===== config.mk =====
export PLATFORM = ihp-sg13g2
export DESIGN_NAME = secure_router_rx_flat
export DESIGN_NICKNAME = d
export VERILOG_FILES = /design/src/rtl/secure_router_rx_if.sv /design/src/rtl/secure_router_rx.sv /design/src/flat_wrapper.sv
export SDC_FILE = /design/constraint.sdc
export NUM_CORES = 1
export LEC_CHECK = 0
export BUFFER_PORTS_ARGS = -buffer_cell sg13g2_buf_2
export CAP_MARGIN = 15
export CORE_MARGIN = 20
export CORE_UTILIZATION = 43
export DETAILED_ROUTE_END_ITERATION = 8
export GPL_TIMING_DRIVEN = 0
export PLACE_DENSITY_LB_ADDON = 0.3
export SLEW_MARGIN = 0
export SYNTH_ARGS = -nofsm -noshare
export SYNTH_HDL_FRONTEND = slang
export SYNTH_SLANG_ARGS = --single-unit

===== constraint.sdc =====
create_clock -name clk -period 1.85 [get_ports clk]
set_input_delay 0.37 -clock clk [delete_from_list [all_inputs] [get_ports clk]]
set_output_delay 0.37 -clock clk [all_outputs]
set_load 0.005 [all_outputs]

===== src/rtl/secure_router_rx_if.sv =====
// secure_router_rx_if: valid/ready word stream from the lane receiver to its consumer.
interface secure_router_rx_if #(
    parameter int DATA_W = 4
);
    logic [DATA_W-1:0] out_data;
    logic              out_valid;
    logic              out_ready;
    modport master (output out_data, output out_valid, input out_ready);
    modport slave  (input out_data, input out_valid, output out_ready);
endinterface


===== src/rtl/secure_router_rx.sv =====
// secure_router_rx: deserializes strobe-qualified parity frames into a FWFT FIFO,
// reporting parity, framing and overflow errors as pulses plus a saturating count.
module secure_router_rx #(
    parameter int DATA_W     = 4,
    parameter int FIFO_DEPTH = 2,
    parameter int CNT_W      = 8
) (
    input  logic                 clk,
    input  logic                 rst_n,
    input  logic                 data_in,
    input  logic                 strobe_in,
    secure_router_rx_if.master   out_if,
    output logic                 par_err,
    output logic                 frame_err,
    output logic                 drop,
    output logic [CNT_W-1:0]     err_count
);
    localparam int CW = $clog2(DATA_W + 2);
    localparam int AW = $clog2(FIFO_DEPTH);

    typedef enum logic [1:0] {IDLE, SHIFT, DRAIN} state_t;

    state_t              state_q, state_d;
    logic [CW-1:0]       cnt_q, cnt_d;
    logic [DATA_W:0]     sr_q, sr_d;
    logic                excess_q, excess_d;
    logic                par_err_q, par_err_d;
    logic                frame_err_q, frame_err_d;
    logic                drop_q, drop_d;
    logic [CNT_W-1:0]    err_count_q, err_count_d;
    logic [DATA_W-1:0]   mem_q [FIFO_DEPTH], mem_d [FIFO_DEPTH];
    logic [AW-1:0]       wr_q, wr_d, rd_q, rd_d;
    logic [AW:0]         fill_q, fill_d;
    logic [DATA_W-1:0]   hold_q, hold_d;
    logic                done, good, full, pop, push;

    always_comb begin
        state_d     = state_q;
        cnt_d       = cnt_q;
        sr_d        = sr_q;
        excess_d    = excess_q;
        frame_err_d = 1'b0;
        done        = 1'b0;
        case (state_q)
            IDLE: if (strobe_in) begin
                sr_d    = {{DATA_W{1'b0}}, data_in};
                cnt_d   = CW'(1);
                state_d = SHIFT;
            end
            SHIFT: if (strobe_in) begin
                sr_d  = {sr_q[DATA_W-1:0], data_in};
                cnt_d = cnt_q + CW'(1);
                if (cnt_q == CW'(DATA_W)) begin
                    done     = 1'b1;
                    excess_d = 1'b0;
                    state_d  = DRAIN;
                end
            end else begin
                frame_err_d = 1'b1;
                cnt_d       = '0;
                sr_d        = '0;
                state_d     = IDLE;
            end
            DRAIN: if (strobe_in) begin
                // Only the first overrun bit is reported; the frame already landed.
                frame_err_d = !excess_q;
                excess_d    = 1'b1;
            end else begin
                cnt_d    = '0;
                excess_d = 1'b0;
                state_d  = IDLE;
            end
            default: state_d = IDLE;
        endcase
    end

    always_comb begin
        full        = fill_q == (AW+1)'(FIFO_DEPTH);
        pop         = out_if.out_valid && out_if.out_ready;
        good        = done && !(^sr_d);
        par_err_d   = done && (^sr_d);
        push        = good && (!full || pop);
        drop_d      = good && full && !pop;
        mem_d       = mem_q;
        if (push) mem_d[wr_q] = sr_d[DATA_W:1];
        wr_d        = wr_q + AW'(push);
        rd_d        = rd_q + AW'(pop);
        fill_d      = fill_q + (AW+1)'(push) - (AW+1)'(pop);
        hold_d      = pop ? mem_q[rd_q] : hold_q;
        err_count_d = ((par_err_d || frame_err_d || drop_d) && err_count_q != '1) ? err_count_q + CNT_W'(1) : err_count_q;
    end

    always_ff @(posedge clk or negedge rst_n) begin
        if (!rst_n) begin
            state_q     <= IDLE;
            cnt_q       <= '0;
            sr_q        <= '0;
            excess_q    <= 1'b0;
            par_err_q   <= 1'b0;
            frame_err_q <= 1'b0;
            drop_q      <= 1'b0;
            err_count_q <= '0;
            mem_q       <= '{default: '0};
            wr_q        <= '0;
            rd_q        <= '0;
            fill_q      <= '0;
            hold_q      <= '0;
        end else begin
            state_q     <= state_d;
            cnt_q       <= cnt_d;
            sr_q        <= sr_d;
            excess_q    <= excess_d;
            par_err_q   <= par_err_d;
            frame_err_q <= frame_err_d;
            drop_q      <= drop_d;
            err_count_q <= err_count_d;
            mem_q       <= mem_d;
            wr_q        <= wr_d;
            rd_q        <= rd_d;
            fill_q      <= fill_d;
            hold_q      <= hold_d;
        end
    end

    // Empty FIFO shows the last word popped so out_data stays stable.
    assign out_if.out_valid = fill_q != '0;
    assign out_if.out_data  = out_if.out_valid ? mem_q[rd_q] : hold_q;
    assign par_err          = par_err_q;
    assign frame_err        = frame_err_q;
    assign drop             = drop_q;
    assign err_count        = err_count_q;
endmodule


===== src/flat_wrapper.sv =====
// flat-port wrapper written by rule: the top's interface ports become plain ports
module secure_router_rx_flat 
#(
    parameter int DATA_W     = 4,
    parameter int FIFO_DEPTH = 2,
    parameter int CNT_W      = 8
)
  (clk, rst_n, data_in, strobe_in, par_err, frame_err, drop, err_count, out_if_out_data, out_if_out_valid, out_if_out_ready);
  secure_router_rx_if #(.DATA_W(DATA_W)) out_if_i ();
  input  logic clk;
  input  logic rst_n;
  input  logic data_in;
  input  logic strobe_in;
  output logic par_err;
  output logic frame_err;
  output logic drop;
  output logic [CNT_W-1:0] err_count;
  output wire logic [$bits(out_if_i.out_data)-1:0] out_if_out_data;
  output wire logic [$bits(out_if_i.out_valid)-1:0] out_if_out_valid;
  input wire logic [$bits(out_if_i.out_ready)-1:0] out_if_out_ready;
  assign out_if_out_data = out_if_i.out_data;
  assign out_if_out_valid = out_if_i.out_valid;
  assign out_if_i.out_ready = out_if_out_ready;
  secure_router_rx #(.DATA_W(DATA_W), .FIFO_DEPTH(FIFO_DEPTH), .CNT_W(CNT_W)) u_core (.clk(clk), .rst_n(rst_n), .data_in(data_in), .strobe_in(strobe_in), .out_if(out_if_i), .par_err(par_err), .frame_err(frame_err), .drop(drop), .err_count(err_count));
endmodule

===== ihp-sg13g2_excerpts/config.mk =====
# Some lines of ihp-sg13g2/config.mk
# A value set with ?= is a default, which the design's own settings replace.
export DONT_USE_CELLS += \
sg13g2_lgcp_1 \
sg13g2_sighold \
sg13g2_slgcp_1 \
sg13g2_dfrbp_2
export CORE_MARGIN ?= 17.5
export PLACE_DENSITY ?= 0.65
export MIN_ROUTING_LAYER    ?= Metal2
export MAX_ROUTING_LAYER    ?= Metal5

===== ihp-sg13g2_excerpts/tech.lef =====
# Some lines of ihp-sg13g2/lef/sg13g2_tech.lef
LAYER Metal2
  TYPE ROUTING ;
  DIRECTION VERTICAL ;
  PITCH 0.48 ;
  WIDTH 0.20 ;
END Metal2
LAYER Metal3
  TYPE ROUTING ;
  DIRECTION HORIZONTAL ;
  PITCH 0.42 ;
  WIDTH 0.20 ;
END Metal3
LAYER Metal4
  TYPE ROUTING ;
  DIRECTION VERTICAL ;
  PITCH 0.48 ;
  WIDTH 0.20 ;
END Metal4
LAYER Metal5
  TYPE ROUTING ;
  DIRECTION HORIZONTAL ;
  PITCH 0.42 ;
  WIDTH 0.20 ;
END Metal5
# Some lines of ihp-sg13g2/lef/sg13g2_stdcell.lef
SITE CoreSite
  CLASS CORE ;
  SIZE 0.48 BY 3.78 ;
END CoreSite

===== ihp-sg13g2_excerpts/setRC.tcl =====
# Some lines of ihp-sg13g2/setRC.tcl
# Resistance in kohm and capacitance in pF, per um of wire. Final timing uses extracted values instead.
set_layer_rc -layer Metal2 -resistance 2.53519E-03 -capacitance 1.69121E-04
set_layer_rc -layer Metal3 -resistance 1.54329E-03 -capacitance 1.82832E-04
set_layer_rc -layer Metal4 -resistance 6.31424E-04 -capacitance 1.66454E-04
set_layer_rc -layer Metal5 -resistance 6.84051E-04 -capacitance 8.57431E-05
set_wire_rc -signal -resistance 2.07259E-03 -capacitance 1.73072E-04
set_wire_rc -clock -resistance 2.48603E-03 -capacitance 1.44812E-04

===== ihp-sg13g2_excerpts/cells.lib =====
/* Excerpt of the cell library that the flow read, with its values unchanged. Cells: for some kinds
   of gate, the type with the most total area after synthesis (run 1). It also covers part of the
   worst setup path after synthesis (run 1). Some of that path's arcs have their delay table, in
   full. Where several tables fit an arc's edges, the slowest sets its delay; tables that set no
   delay on this path are left out. Further tables are examples, with their first few index points
   only. Everything else is left out. */
/* ihp-sg13g2/lib/sg13g2_stdcell_typ_1p20V_25C.lib */
library (sg13g2_stdcell_typ_1p20V_25C) {
  delay_model : table_lookup;
  capacitive_load_unit (1,pf);
  leakage_power_unit : "1pW";
  time_unit : "1ns";
  voltage_unit : "1V";
  nom_temperature : 25;
  nom_voltage : 1.2;
  operating_conditions (sg13g2_stdcell_typ_1p20V_25C) {
    process : 1;
    temperature : 25;
    voltage : 1.2;
  }
  lu_table_template (TIMING_DELAY_7x7ds1) {
    variable_1 : input_net_transition;
    variable_2 : total_output_net_capacitance;
  }
  power_lut_template (passive_POWER_7x1ds1) {
    variable_1 : input_transition_time;
  }
  cell (sg13g2_dfrbpq_1) {
    area : 48.9888;
    cell_leakage_power : 510.516;
    pin (Q) {
      direction : "output";
      function : "IQ";
      max_capacitance : 0.3;
    }
    pin (CLK) {
      direction : "input";
      capacitance : 0.00276968;
      internal_power () {
        rise_power (passive_POWER_7x1ds1) {
          index_1 ("0.0186, 0.0966");
          values ( \
            "0.0110468, 0.0106605" \
          );
        }
      }
    }
    pin (D) {
      direction : "input";
      capacitance : 0.00141962;
    }
    pin (RESET_B) {
      direction : "input";
      capacitance : 0.00508666;
    }
    ff (IQ,IQN) {
      clear : "RESET_B'";
      clocked_on : "CLK";
      next_state : "D";
    }
  }
  cell (sg13g2_mux2_1) {
    area : 18.144;
    cell_leakage_power : 246.339;
    pin (X) {
      direction : "output";
      function : "(!S*A0)+(S*A1)";
      max_capacitance : 0.3;
      timing () {
        related_pin : "S";
        timing_sense : negative_unate;
        timing_type : combinational;
        when : "(A0 * !A1)";
        cell_fall (TIMING_DELAY_7x7ds1) {
          index_1 ("0.0186, 0.0966, 0.174, 0.3294, 0.6408, 1.263, 2.5074");
          index_2 ("0.001, 0.0234, 0.039, 0.0648, 0.108, 0.18, 0.3");
          values ( \
            "0.138607, 0.204684, 0.240811, 0.299048, 0.395457, 0.555442, 0.821987", \
            "0.171992, 0.237997, 0.274246, 0.332492, 0.428918, 0.58914, 0.855724", \
            "0.193266, 0.259153, 0.295551, 0.353757, 0.450214, 0.610351, 0.876965", \
            "0.223782, 0.289763, 0.326061, 0.384371, 0.480781, 0.640974, 0.90745", \
            "0.268417, 0.334422, 0.370815, 0.429111, 0.525507, 0.685743, 0.952196", \
            "0.330238, 0.396961, 0.433315, 0.491585, 0.588106, 0.748273, 1.01484", \
            "0.412935, 0.481315, 0.517845, 0.576458, 0.672935, 0.833431, 1.0999" \
          );
        }
      }
    }
    pin (A0) {
      direction : "input";
      capacitance : 0.00278055;
    }
    pin (A1) {
      direction : "input";
      capacitance : 0.00288461;
    }
    pin (S) {
      direction : "input";
      capacitance : 0.00505031;
    }
  }
  cell (sg13g2_nor2b_2) {
    area : 12.7008;
    pin (Y) {
      direction : "output";
      function : "!(A+!B_N)";
      max_capacitance : 0.6;
      timing () {
        related_pin : "B_N";
        timing_sense : positive_unate;
        timing_type : combinational;
        cell_rise (TIMING_DELAY_7x7ds1) {
          index_1 ("0.0186, 0.0966, 0.174, 0.3294, 0.6408, 1.263, 2.5074");
          index_2 ("0.001, 0.0468, 0.078, 0.1296, 0.216, 0.36, 0.6");
          values ( \
            "0.0785573, 0.213982, 0.30378, 0.452294, 0.700361, 1.11411, 1.80351", \
            "0.116584, 0.252127, 0.34221, 0.490906, 0.739416, 1.15316, 1.84362", \
            "0.14183, 0.278166, 0.368214, 0.51686, 0.765546, 1.17908, 1.86885", \
            "0.178896, 0.316831, 0.406917, 0.555457, 0.803968, 1.21797, 1.90772", \
            "0.230183, 0.372619, 0.462722, 0.611102, 0.859727, 1.27363, 1.96328", \
            "0.299348, 0.451771, 0.541562, 0.690273, 0.938432, 1.35275, 2.04218", \
            "0.39223, 0.563752, 0.653312, 0.801278, 1.05065, 1.46385, 2.15312" \
          );
        }
      }
    }
    pin (A) {
      direction : "input";
      capacitance : 0.00567165;
    }
    pin (B_N) {
      direction : "input";
      capacitance : 0.00268047;
    }
  }
  cell (sg13g2_o21ai_1) {
    area : 9.072;
    cell_leakage_power : 126.64;
    pin (Y) {
      direction : "output";
      function : "!((A1+A2)*B1)";
      max_capacitance : 0.3;
    }
    pin (A1) {
      direction : "input";
      capacitance : 0.00337155;
    }
    pin (A2) {
      direction : "input";
      capacitance : 0.0033406;
    }
    pin (B1) {
      direction : "input";
      capacitance : 0.00320963;
    }
  }
  cell (sg13g2_xor2_1) {
    area : 14.5152;
    pin (X) {
      direction : "output";
      function : "(A^B)";
      max_capacitance : 0.3;
      timing () {
        related_pin : "B";
        timing_sense : non_unate;
        timing_type : combinational;
        cell_fall (TIMING_DELAY_7x7ds1) {
          index_1 ("0.0186, 0.0966, 0.174, 0.3294, 0.6408, 1.263, 2.5074");
          index_2 ("0.001, 0.0234, 0.039, 0.0648, 0.108, 0.18, 0.3");
          values ( \
            "0.0390439, 0.134151, 0.198205, 0.303748, 0.480365, 0.773857, 1.26301", \
            "0.0684126, 0.17613, 0.240803, 0.346388, 0.522808, 0.816893, 1.30572", \
            "0.0867431, 0.213214, 0.281447, 0.388427, 0.564772, 0.858433, 1.34786", \
            "0.112062, 0.271723, 0.351199, 0.467295, 0.648004, 0.941623, 1.43073", \
            "0.147339, 0.359064, 0.459297, 0.598626, 0.801712, 1.10883, 1.59943", \
            "0.194701, 0.483622, 0.61506, 0.7963, 1.04607, 1.40215, 1.92881", \
            "0.256981, 0.650146, 0.832873, 1.07507, 1.40595, 1.85558, 2.48411" \
          );
        }
      }
    }
    pin (A) {
      direction : "input";
      capacitance : 0.00574527;
    }
    pin (B) {
      direction : "input";
      capacitance : 0.00513561;
    }
  }
}

The excerpt's cells in the synthesized netlist (run 1):

Cells by type
* dfrbpq_1: count 38, area 1861.6 um^2
* mux2_1: count 21, area 381.0 um^2
* o21ai_1: count 20, area 181.4 um^2
* xor2_1: count 9, area 130.6 um^2
* nor2b_2: count 1, area 12.7 um^2
* types not in the excerpt (25): count 117, area 1086.8 um^2
* total: count 206, area 3654.1 um^2

Worst setup path after synthesis (run 1), arc by arc:

OpenSTA, ideal clock, no wires.

* path type: input-to-reg
* arrival at the input port: 0.3700 ns

Arc by arc
* nor2b_2: timing arc B_N -> Y, transitions rise -> rise, input transition 0.0000 ns, fanout 8, output load 0.0266 pF, cell delay 0.1453 ns
* nand2_2: timing arc B -> Y, transitions rise -> fall, input transition 0.1272 ns, fanout 6, output load 0.0189 pF, cell delay 0.1096 ns
* o21ai_1: timing arc A2 -> Y, transitions fall -> rise, input transition 0.0774 ns, fanout 4, output load 0.0129 pF, cell delay 0.1672 ns
* xnor2_1: timing arc A -> Y, transitions rise -> rise, input transition 0.1659 ns, fanout 2, output load 0.0103 pF, cell delay 0.1581 ns
* xor2_1: timing arc B -> X, transitions rise -> fall, input transition 0.1260 ns, fanout 7, output load 0.0239 pF, cell delay 0.1922 ns
* nor4_2: timing arc B -> Y, transitions fall -> rise, input transition 0.1639 ns, fanout 4, output load 0.0204 pF, cell delay 0.2647 ns
* mux2_1: timing arc S -> X, transitions rise -> fall, input transition 0.2348 ns, fanout 1, output load 0.0014 pF, cell delay 0.2065 ns

* arrival: 1.6136 ns
* required time: 1.7278 ns
* path slack: 0.1141 ns

==> summary.txt, run 1 <==
Clocking
  – Cts bufs inserted: 9
  – H-tree depth reported by CTS: 3
  – Buffer cell driving the clock tree root: sg13g2_buf_4
  – Sinks on the clock net: 38
  – Post-CTS clock slew at the launch and capture registers of the worst setup and hold paths: 0.04 ns
  – Clock Tree Buf Depth: 2
  – TritonCTS clock tree: built
  – Clock insertion delay at the later pin of the skew report: 0.23 ns

Cells and area
  – Cell Count, Final, Fillers Out: 260
  – Fraction of layout instances using a drive strength above 1: 16.9%
  – Fill cell instance count of the final layout: 458
  – Synthesis-to-finish area growth: 14.1%
  – Number of nets at the end of the flow: 265
  – Final design instance area without fill: 4170 um^2
  – Area used by sequential logic in the layout: 1860 um^2
  – Multi-input gate area: 1650 um^2
  – Antenna cell count: 0

Worst setup path
  – Worst setup EP type: flop
  – Category of the most critical setup path: flop to flop
  – Crit path required time: 1.95 ns
  – Critical Path Start Type: flop
  – Worst path arrival time: 1.82 ns
  – Biggest fanout along the worst timing path: 8

Timing
  – Max-slew headroom at the worst pin: 79.3%
  – Final Hold Slack: 0.292 ns
  – Maximum achievable frequency: 581 MHz
  – Portion of the clock cycle consumed by the worst path in the final layout: 93.0%
  – RSZ-0062 raised after global routing: no
  – Slew at the pin closest to its max-slew limit: 0.519 ns
  – Setup Total Neg Slack: 0 ns
  – Final number of setup-violating endpoints: 0
  – Max-slew violation total from the final report: 0
  – Post-layout minimum cycle time: 1.72 ns
  – Final worst clock skew: 0.00535 ns
  – Final-report hold violation count: 0
  – Max-fanout violation count: 0

Route
  – Number of detailed-route iterations in the first pass: 4
  – Sum of routed wire length over all layers: 5.89 mm
  – Total Metal4 wirelength after detailed routing: 35 um
  – Detailed-route wire length per cell: 22.6 um
  – Detailed-route vias per instance: 6.03
  – Initial DRC count: 50
  – Overall via count from detail_route: 1568
  – Post-route antenna net violation count: 0
  – Wire length on Metal3: 2.72 mm
  – Total routed wire length on the Metal2 layer: 3.13 mm
  – DRC violations left: 0

GRT
  – Number of global-route vias before repair: 1599
  – Antenna violations before repair: 0
  – GR Util All Layers: 4.79%
  – Wire length of the first global-routing pass: 9.32 mm
  – Total gr overflow: 0
  – Largest net degree at the start of global routing: 9

Floorplan
  – Horiz. Die Dim: 132 um
  – Die area: 17500 um^2
  – Count of pins on the block boundary: 21
  – Vertical die dimension: 132 um
  – Tap Count: 0
  – Core region area: 7970 um^2
  – Starting Density: 45.8%
  – Number of cell rows: 23

Logic synthesis
  – Share of the yosys chip area belonging to registers: 50.9%
  – Synth cell types: 30
  – Number of register bits inferred by synthesis: 38
  – Dominant cells by area after synthesis: sg13g2_dfrbpq_1, sg13g2_mux2_1, sg13g2_o21ai_1
  – Count of warnings emitted by yosys: 1
  – Area share of the largest cell type after synthesis: 50.9%
  – Net Count, Synth: 211
  – Synth Flop Type: sg13g2_dfrbpq_1
  – Most common cell in the synthesized netlist: sg13g2_dfrbpq_1
  – Cell area after technology mapping: 3650 um^2
  – Synthesized area per cell: 17.7 um^2
  – Synthesized netlist cell count: 206
  – Most numerous cell types in the synthesized netlist: sg13g2_dfrbpq_1, sg13g2_mux2_1, sg13g2_o21ai_1
  – Cell accounting for the most synthesized area: sg13g2_dfrbpq_1

Power
  – Worst-case vdd ir drop: 3.68 mV
  – Power Density: 440 nW/um^2
  – Static leakage: 256 nW

Placement
  – Final HPWL from detailed placement: 4.32 mm
  – Standard cell area after detailed placement: 3930 um^2
  – GPL Wtd Cong: 0.470
  – # port buffers: 19
  – Placed cell count: 239

Hold path
  – Hold crit path type: flop to flop

Flow run
  – Max-cap violations: 0

Outcome
  – Run status: finished, final reports clean
-- power by group --
| group | internal [mW] | switching, mW | total [mW] |
|---|---|---|---|
| sequential | 1.22 | 0.0493 | 1.27 |
| clock | 0.181 | 0.186 | 0.368 |
| combinational | 0.102 | 0.0955 | 0.198 |
-- what timing repair did --
item	4_1_cts	5_1_grt
hold buffers	0	0
setup buffers	2	8
endpoints found under the setup margin	9	15
endpoints found under the hold margin	0	0
resized for setup	0	6
pin swaps	3	4
-- layout by cell type (no fill, tap or decap), drive strengths merged, types with 7 or more instances in the layout --
cell type | Yosys | layout
a21oi | 8 | 8
buf | 12 | 64
dfrbpq | 38 | 38
inv | 10 | 12
mux2 | 21 | 21
nand2 | 17 | 17
nand3 | 10 | 10
nor2 | 7 | 7
nor2b | 7 | 7
nor3 | 8 | 8
o21ai | 20 | 20
xor2 | 9 | 9
-- critical path, cell delays in order (launching register included) --
cell	delay (ns)
sg13g2_dfrbpq_1	0.19
sg13g2_buf_1	0.08
sg13g2_buf_1	0.14
sg13g2_and4_1	0.23
sg13g2_and2_1	0.15
sg13g2_nand4_1	0.11
sg13g2_buf_2	0.12
sg13g2_buf_1	0.09
sg13g2_buf_1	0.15
sg13g2_nand3_1	0.08
sg13g2_and2_1	0.09
sg13g2_o21ai_1	0.07
sg13g2_xor2_1	0.11
-- kinds of logic (layout without fill, tap and decap cells) --
logic type / Yosys count / after routing / share of synthesized area (%)
and+or+nand+nor: 76 / 76 / 19.3
AOI/OAI and AO/OA: 35 / 35 / 9.48
muxes: 21 / 21 / 10.4
DFF: 38 / 38 / 50.9
buffers and inverters: 22 / 76 / 4.32
xor gates and xnor gates: 14 / 14 / 5.56
-- stage by stage --
step	setup WS [ns]	util, %	power, mW
final	0.130	52.3	1.83
after global routing	0.0201	52.3	1.90
after CTS	0.00652	51.2	1.84
after detailed placement	-0.372	49.3	1.47
after global placement	-0.253	48.0	1.46
after floorplan	0.114	-	1.39
-- metal layers --
| layer | vias to the layer above | share of wire (%) | global-route usage, % |
|---|---|---|---|
| Metal2 | 703 | 53 | 11.7 |
| Metal1 | 853 | - | - |
| Metal4 | 0 | 0.59 | 0 |
| Metal3 | 12 | 46 | 7.89 |
| Metal5 | - | 0 | 0 |
-- flip-flops by register name (all words and copies together) (netlist names), 2 cells and up --
signal / cells
u_core.cnt_q: 3
u_core.err_count: 8
u_core.fill_q: 2
u_core.hold_q: 4
u_core.mem_q: 8
u_core.sr_q: 5
u_core.state_q: 2
-- area by class of cell --
cell class                      count  share of cell area [%]
Clock buffer                        9                    3.13
Multi-Input combinational cell    146                    39.5
Inverter                           10                    1.31
Buffer                             12                    2.53
Clock inverter                      2                   0.261
Sequential cell                    38                    44.7
Timing Repair Buffer               43                    8.62
-- final timing paths --
check / start / endpoint / slack [ns] / depth (start not counted)
hold / removal: u_core.err_count[4]$_DFFE_PN0P_ / u_core.err_count[4]$_DFFE_PN0P_ / 0.29 / 1
setup / recovery: u_core.err_count[0]$_DFFE_PN0P_ / u_core.err_count[5]$_DFFE_PN0P_ / 0.13 / 12
min in group asynchronous: rst_n / u_core.par_err$_DFF_PN0_ / 0.46 / 2
setup reg to reg: u_core.err_count[0]$_DFFE_PN0P_ / u_core.err_count[5]$_DFFE_PN0P_ / 0.13 / 12
hold reg to reg: u_core.err_count[4]$_DFFE_PN0P_ / u_core.err_count[4]$_DFFE_PN0P_ / 0.29 / 1
max in group asynchronous: rst_n / u_core.err_count[2]$_DFFE_PN0P_ / 0.82 / 4
No activity file was read; power rests on OpenSTA's default activity.
==> run 2: changes to the inputs <==
Settings changed: CORE_UTILIZATION 43 to 58.
==> summary.txt, run 2 (synthesis results as in run 1) <==
Floorplan
  – Die area: 14300 um^2
  – Tap Count: 0
  – Core region area: 5990 um^2
  – Vertical die dimension: 119 um
  – Count of pins on the block boundary: 21
  – Number of cell rows: 20
  – Horiz. Die Dim: 119 um
  – Starting Density: 61.0%

Cells and area
  – Antenna cell count: 0
  – Final design instance area without fill: 4200 um^2
  – Number of nets at the end of the flow: 271
  – Synthesis-to-finish area growth: 14.8%
  – Leading cell types in the layout, fill and taps excluded: sg13g2_dfrbpq_1, sg13g2_buf_1, sg13g2_buf_2
  – Fraction of layout instances using a drive strength above 1: 15.0%
  – Commonest non-fill, non-tap cell in the layout: sg13g2_dfrbpq_1

Hold path
  – Hold crit path type: flop to flop

GRT
  – GR Util All Layers: 5.88%
  – Number of global-route vias before repair: 1579
  – Wire length of the first global-routing pass: 9.45 mm
  – Total gr overflow: 0
  – Largest net degree at the start of global routing: 9
  – Antenna violations before repair: 0

Route
  – Total Metal4 wirelength after detailed routing: 80 um
  – Total routed wire length on the Metal2 layer: 3.16 mm
  – Overall via count from detail_route: 1597
  – Initial DRC count: 82
  – DRC violations left: 0
  – Post-route antenna net violation count: 0
  – Sum of routed wire length over all layers: 5.92 mm
  – Uppermost signal routing layer after detailed routing: Metal4
  – Detailed-route vias per instance: 6.00
  – Number of detailed-route iterations in the first pass: 4
  – Wire length on Metal3: 2.68 mm
  – Detailed-route wire length per cell: 22.3 um

Clocking
  – Post-CTS clock slew at the launch and capture registers of the worst setup and hold paths: 0.04 ns
  – CTS hold repair buffers: 0
  – Buffer cell driving the clock tree root: sg13g2_buf_4
  – Clock Tree Buf Depth: 2
  – H-tree depth reported by CTS: 3
  – TritonCTS clock tree: built
  – Sinks on the clock net: 38
  – Cts bufs inserted: 9
  – Clock insertion delay at the later pin of the skew report: 0.22 ns

Worst setup path
  – Maximum cell stage delay along the critical path: 0.19 ns
  – CP top delay family: buffers and inverters
  – Critical Path Start Type: flop
  – Worst path arrival time: 1.85 ns
  – Most prevalent standard cell on the critical path: sg13g2_xnor2_1
  – Number of buffer and inverter stages on the critical path: 4
  – Worst setup EP type: flop
  – Critical path, cell by cell: buf_2, buf_1, nand2_1, xnor2_1, a22oi_1, xnor2_1, xnor2_1, buf_1, and4_1, buf_4, mux2_1
  – Crit path required time: 1.95 ns
  – Category of the most critical setup path: flop to flop
  – Biggest fanout along the worst timing path: 8
  – Library cell contributing the largest single delay on the critical path: sg13g2_dfrbpq_1

Power
  – Sw Ratio: 18.1%
  – Total power after layout: 1.84 mW
  – Gate power share: 11.1%
  – Worst-case vdd ir drop: 3.51 mV
  – Clock network fraction of design power: 19.7%
  – Sequential cell fraction of total power: 69.2%
  – Net Sw Power: 0.332 mW
  – Power Density: 438 nW/um^2
  – Cell internal power dissipation: 1.50 mW
  – Static leakage: 134 nW

Timing
  – Setup Total Neg Slack: 0 ns
  – Portion of the clock cycle consumed by the worst path in the final layout: 94.3%
  – Maximum achievable frequency: 573 MHz
  – Final worst clock skew: 0.00543 ns
  – Max-slew violation total from the final report: 0
  – Final-report hold violation count: 0
  – Max-fanout violation count: 0
  – Slew at the pin closest to its max-slew limit: 0.455 ns
  – Max-slew headroom at the worst pin: 81.9%
  – Post-layout minimum cycle time: 1.74 ns
  – Final number of setup-violating endpoints: 0

Placement
  – GPL Wtd Cong: 0.483
  – Standard cell area after detailed placement: 3930 um^2
  – # port buffers: 19
  – Final HPWL from detailed placement: 4.33 mm

Flow run
  – Max-cap violations: 0

Outcome
  – Run status: finished, final reports clean
## run 2: cell types whose count changed in the layout (fill, tap and decap cells not counted), sizes merged
cell	change
buf	+6
## run 2: final cells by class
cell class | count | area (um^2)
plain buffers | 12 | 103
multi-input cells | 146 | 1640
repair buffers | 49 | 397
clock buffers | 9 | 131
inverters | 10 | 54.4
clock inverters | 2 | 10.9
fillers | 292 | 1790
flip-flops and latches | 38 | 1860
## run 2: final timing paths
check                                                startpoint                              end  slack (ns)  cells past startpoint
worst max register to register    u_core.state_q[0]$_DFFE_PN0P_      u_core.mem_q[1]$_DFFE_PN0P_        0.11                     11
max in group asynchronous                                 rst_n      u_core.mem_q[4]$_DFFE_PN0P_        0.62                      5
worst min register to register  u_core.err_count[3]$_DFFE_PN0P_  u_core.err_count[3]$_DFFE_PN0P_        0.30                      1
min in group asynchronous                                 rst_n         u_core.par_err$_DFF_PN0_        0.45                      2
worst min-delay path            u_core.err_count[3]$_DFFE_PN0P_  u_core.err_count[3]$_DFFE_PN0P_        0.30                      1
worst max-delay path              u_core.state_q[0]$_DFFE_PN0P_      u_core.mem_q[1]$_DFFE_PN0P_        0.11                     11
## run 2: worst reg2reg max path: cells and delay by family, from the launching register on
kind            cells  stage delay, ns
compound gates      1            0.12
xor+xnor            3            0.40
buf+inv             4            0.49
flops               1            0.19
mux                 1            0.16
simple gates        2            0.25
## run 2: layer usage
metal   global-route usage [%]  vias to the layer above
Metal1                       -                      866
Metal2                    14.3                      711
Metal3                    9.78                       20
Metal4                       0                        0
Metal5                       0                        -
## run 2: per-stage QoR
stage / hold slack [ns] / utilization, % / setup WS (ns) / std cells
2_1_floorplan: 0.271 / - / 0.114 / 206
3_3_place_gp: 0.277 / 63.9 / -0.221 / 225
3_5_place_dp: 0.279 / 65.6 / -0.317 / 239
4_1_cts: 0.296 / 68.2 / 0.0282 / 252
5_1_grt: 0.308 / 70.1 / -0.0244 / 266
6_report: 0.299 / 70.1 / 0.106 / 266
## run 2: what timing repair did
action | in CTS | in global routing
setup buffers | 2 | 14
setup endpoints to repair | 8 | 18
pin swaps | 2 | 3
resized for setup | 0 | 2
## run 2: power groups by stage
stage,Combinational [mW],Clock [mW],Sequential (mW)
after floorplan,0.111,0,1.27
after CTS,0.194,0.375,1.27
after global placement,0.179,0,1.28
after detailed placement,0.191,0,1.28
final,0.204,0.362,1.27
after global routing,0.224,0.405,1.28
==> run 3: changes to the inputs <==
Settings changed: CORE_UTILIZATION 58 to 50, TNS_END_PERCENT set to 30.
==> summary.txt, run 3 (synthesis results as in run 1) <==
Outcome
  – Run status: finished, final reports clean

Cells and area
  – Commonest non-fill, non-tap cell in the layout: sg13g2_dfrbpq_1
  – Leading cell types in the layout, fill and taps excluded: sg13g2_dfrbpq_1, sg13g2_buf_2, sg13g2_buf_1
  – Antenna cell count: 0
  – Synthesis-to-finish area growth: 13.1%
  – Utilization after layout: 61.3%
  – Fraction of layout instances using a drive strength above 1: 16.3%
  – Number of nets at the end of the flow: 262
  – Final design instance area without fill: 4130 um^2
  – Cell Count, Final, Fillers Out: 257

Timing
  – Final worst clock skew: 0.00532 ns
  – Max-slew violation total from the final report: 0
  – Slew at the pin closest to its max-slew limit: 0.456 ns
  – Max-slew headroom at the worst pin: 81.8%
  – Final number of setup-violating endpoints: 0
  – Final-report hold violation count: 0
  – Portion of the clock cycle consumed by the worst path in the final layout: 93.9%
  – Max-fanout violation count: 0
  – Maximum achievable frequency: 576 MHz
  – Post-layout minimum cycle time: 1.74 ns

Power
  – Power Density: 444 nW/um^2
  – Sequential cell fraction of total power: 69.1%
  – Worst-case vdd ir drop: 2.16 mV
  – Cell internal power dissipation: 1.50 mW
  – Clock network fraction of design power: 20.2%
  – Sw Ratio: 18.3%
  – Gate power share: 10.7%
  – Static leakage: 181 nW
  – Total power after layout: 1.84 mW
  – Net Sw Power: 0.336 mW

Worst setup path
  – Number of buffer and inverter stages on the critical path: 2
  – Critical path, cell by cell: buf_2, nor2b_2, nand2_2, o21ai_1, xnor2_1, xor2_1, nor4_2, buf_2, mux2_1
  – Crit path required time: 1.96 ns
  – Instance count on the critical path: 9
  – Reg2reg path depth: 10
  – Worst R2R End: u_core.err_count[6]$_DFFE_PN0P_
  – Worst path arrival time: 1.85 ns
  – Worst setup EP type: flop
  – Critical Path Start Type: input port
  – Biggest fanout along the worst timing path: 8
  – Category of the most critical setup path: input port to flop
  – Maximum cell stage delay along the critical path: 0.24 ns
  – Setup slack, reg-to-reg: 0.16 ns
  – Most prevalent standard cell on the critical path: sg13g2_buf_2
  – Library cell contributing the largest single delay on the critical path: sg13g2_xor2_1
  – Critical R2R Launch: u_core.state_q[0]$_DFFE_PN0P_
  – CP top delay family: simple AND/OR/NAND/NOR gates

Clocking
  – Clock insertion delay at the later pin of the skew report: 0.23 ns
  – Clock Tree Buf Depth: 2
  – Cts bufs inserted: 9
  – H-tree depth reported by CTS: 3
  – TritonCTS clock tree: built
  – Buffer cell driving the clock tree root: sg13g2_buf_4
  – Post-CTS clock slew at the launch and capture registers of the worst setup and hold paths: 0.04 ns
  – Sinks on the clock net: 38

GRT
  – Largest net degree at the start of global routing: 9
  – GR Util All Layers: 5.33%
  – Antenna violations before repair: 0
  – Wire length of the first global-routing pass: 9.42 mm
  – Number of global-route vias before repair: 1624
  – Total gr overflow: 0

Route
  – Detailed-route vias per instance: 6.18
  – Sum of routed wire length over all layers: 5.83 mm
  – Initial DRC count: 73
  – Number of detailed-route iterations in the first pass: 4
  – DRC violations left: 0
  – Overall via count from detail_route: 1589
  – Detailed-route wire length per cell: 22.7 um
  – Post-route antenna net violation count: 0

Flow run
  – Max-cap violations: 0

Hold path
  – Hold path startpoint: u_core.err_count[3]$_DFFE_PN0P_
  – Number of cells on the worst hold path: 1
  – Worst hold endpoint: u_core.err_count[3]$_DFFE_PN0P_
  – Hold crit path type: flop to flop

Placement
  – Placed cell count: 239
  – # port buffers: 19
  – Standard cell area after detailed placement: 3930 um^2
  – Final HPWL from detailed placement: 4.38 mm
  – GPL Wtd Cong: 0.473

Floorplan
  – Core region area: 6740 um^2
  – Horiz. Die Dim: 125 um
  – Tap Count: 0
  – Number of cell rows: 21
  – Vertical die dimension: 125 um
  – Starting Density: 54.2%
  – Die area: 15700 um^2
  – Count of pins on the block boundary: 21
## run 3: cell count changes in the layout (fill, tap and decap cells not counted), sizes merged
cell	delta
buf	-9
## run 3: layout make-up
type	instances	area [um^2]
Sequential cell	38	1860
Clock buffer	9	131
Inverter	10	54.4
Clock inverter	2	10.9
Buffer	12	105
Multi-Input combinational cell	146	1630
Timing Repair Buffer	40	336
Fill cell	372	2610
## run 3: per-stage QoR
stage | TNS, ns | worst slack, ns | hold slack [ns]
detailed placement | -2.97 | -0.276 | 0.285
floorplan | 0 | 0.114 | 0.271
CTS | 0 | 0.00904 | 0.292
global placement | -2.30 | -0.249 | 0.277
global route | -0.101 | -0.0195 | 0.306
finish | 0 | 0.114 | 0.295
## run 3: what timing repair did
item | CTS | global route
setup buffers | 2 | 5
pin swaps | 1 | 5
gates resized for setup | 0 | 6
setup endpoints to repair | 4 | 17
gates cloned | 0 | 0
hold buffers | 0 | 0
## run 3: worst max-delay path by stage
stage / startpoint / to / slack [ns]
CTS: strobe_in / u_core.mem_q[6]$_DFFE_PN0P_ / 0.009
finish: strobe_in / u_core.mem_q[6]$_DFFE_PN0P_ / 0.11
detailed placement: strobe_in / u_core.fill_q[1]$_DFF_PN0_ / -0.28
global placement: strobe_in / u_core.mem_q[4]$_DFFE_PN0P_ / -0.25
global route: strobe_in / u_core.mem_q[1]$_DFFE_PN0P_ / -0.02
floorplan: strobe_in / u_core.mem_q[7]$_DFFE_PN0P_ / 0.11
## run 3: metal layers
layer   wire [um]  global-route usage (%)  part of all wire (%)  vias up
Metal1          -                       -                     -      847
Metal5          0                       0                     0        -
Metal2       3060                    13.2                    52      719
Metal3       2680                    8.70                    46       23
Metal4         91                       0                   1.6        0
## run 3: power groups by stage
stage / combinational, mW / clock (mW) / sequential, mW
2_1_floorplan: 0.111 / 0 / 1.27
4_1_cts: 0.196 / 0.379 / 1.27
3_3_place_gp: 0.181 / 0 / 1.28
5_1_grt: 0.220 / 0.406 / 1.28
6_report: 0.196 / 0.371 / 1.27
3_5_place_dp: 0.193 / 0 / 1.28
## run 3: worst register-to-register path: cells and delay by family (launching register included)
| family | cells | stage delay [ns] |
|---|---|---|
| flip-flops | 1 | 0.19 |
| buffers and inverters | 5 | 0.64 |
| multiplexers | 1 | 0.18 |
| AND/OR/NAND/NOR | 2 | 0.34 |
| AO/OA/AOI/OAI | 2 | 0.22 |
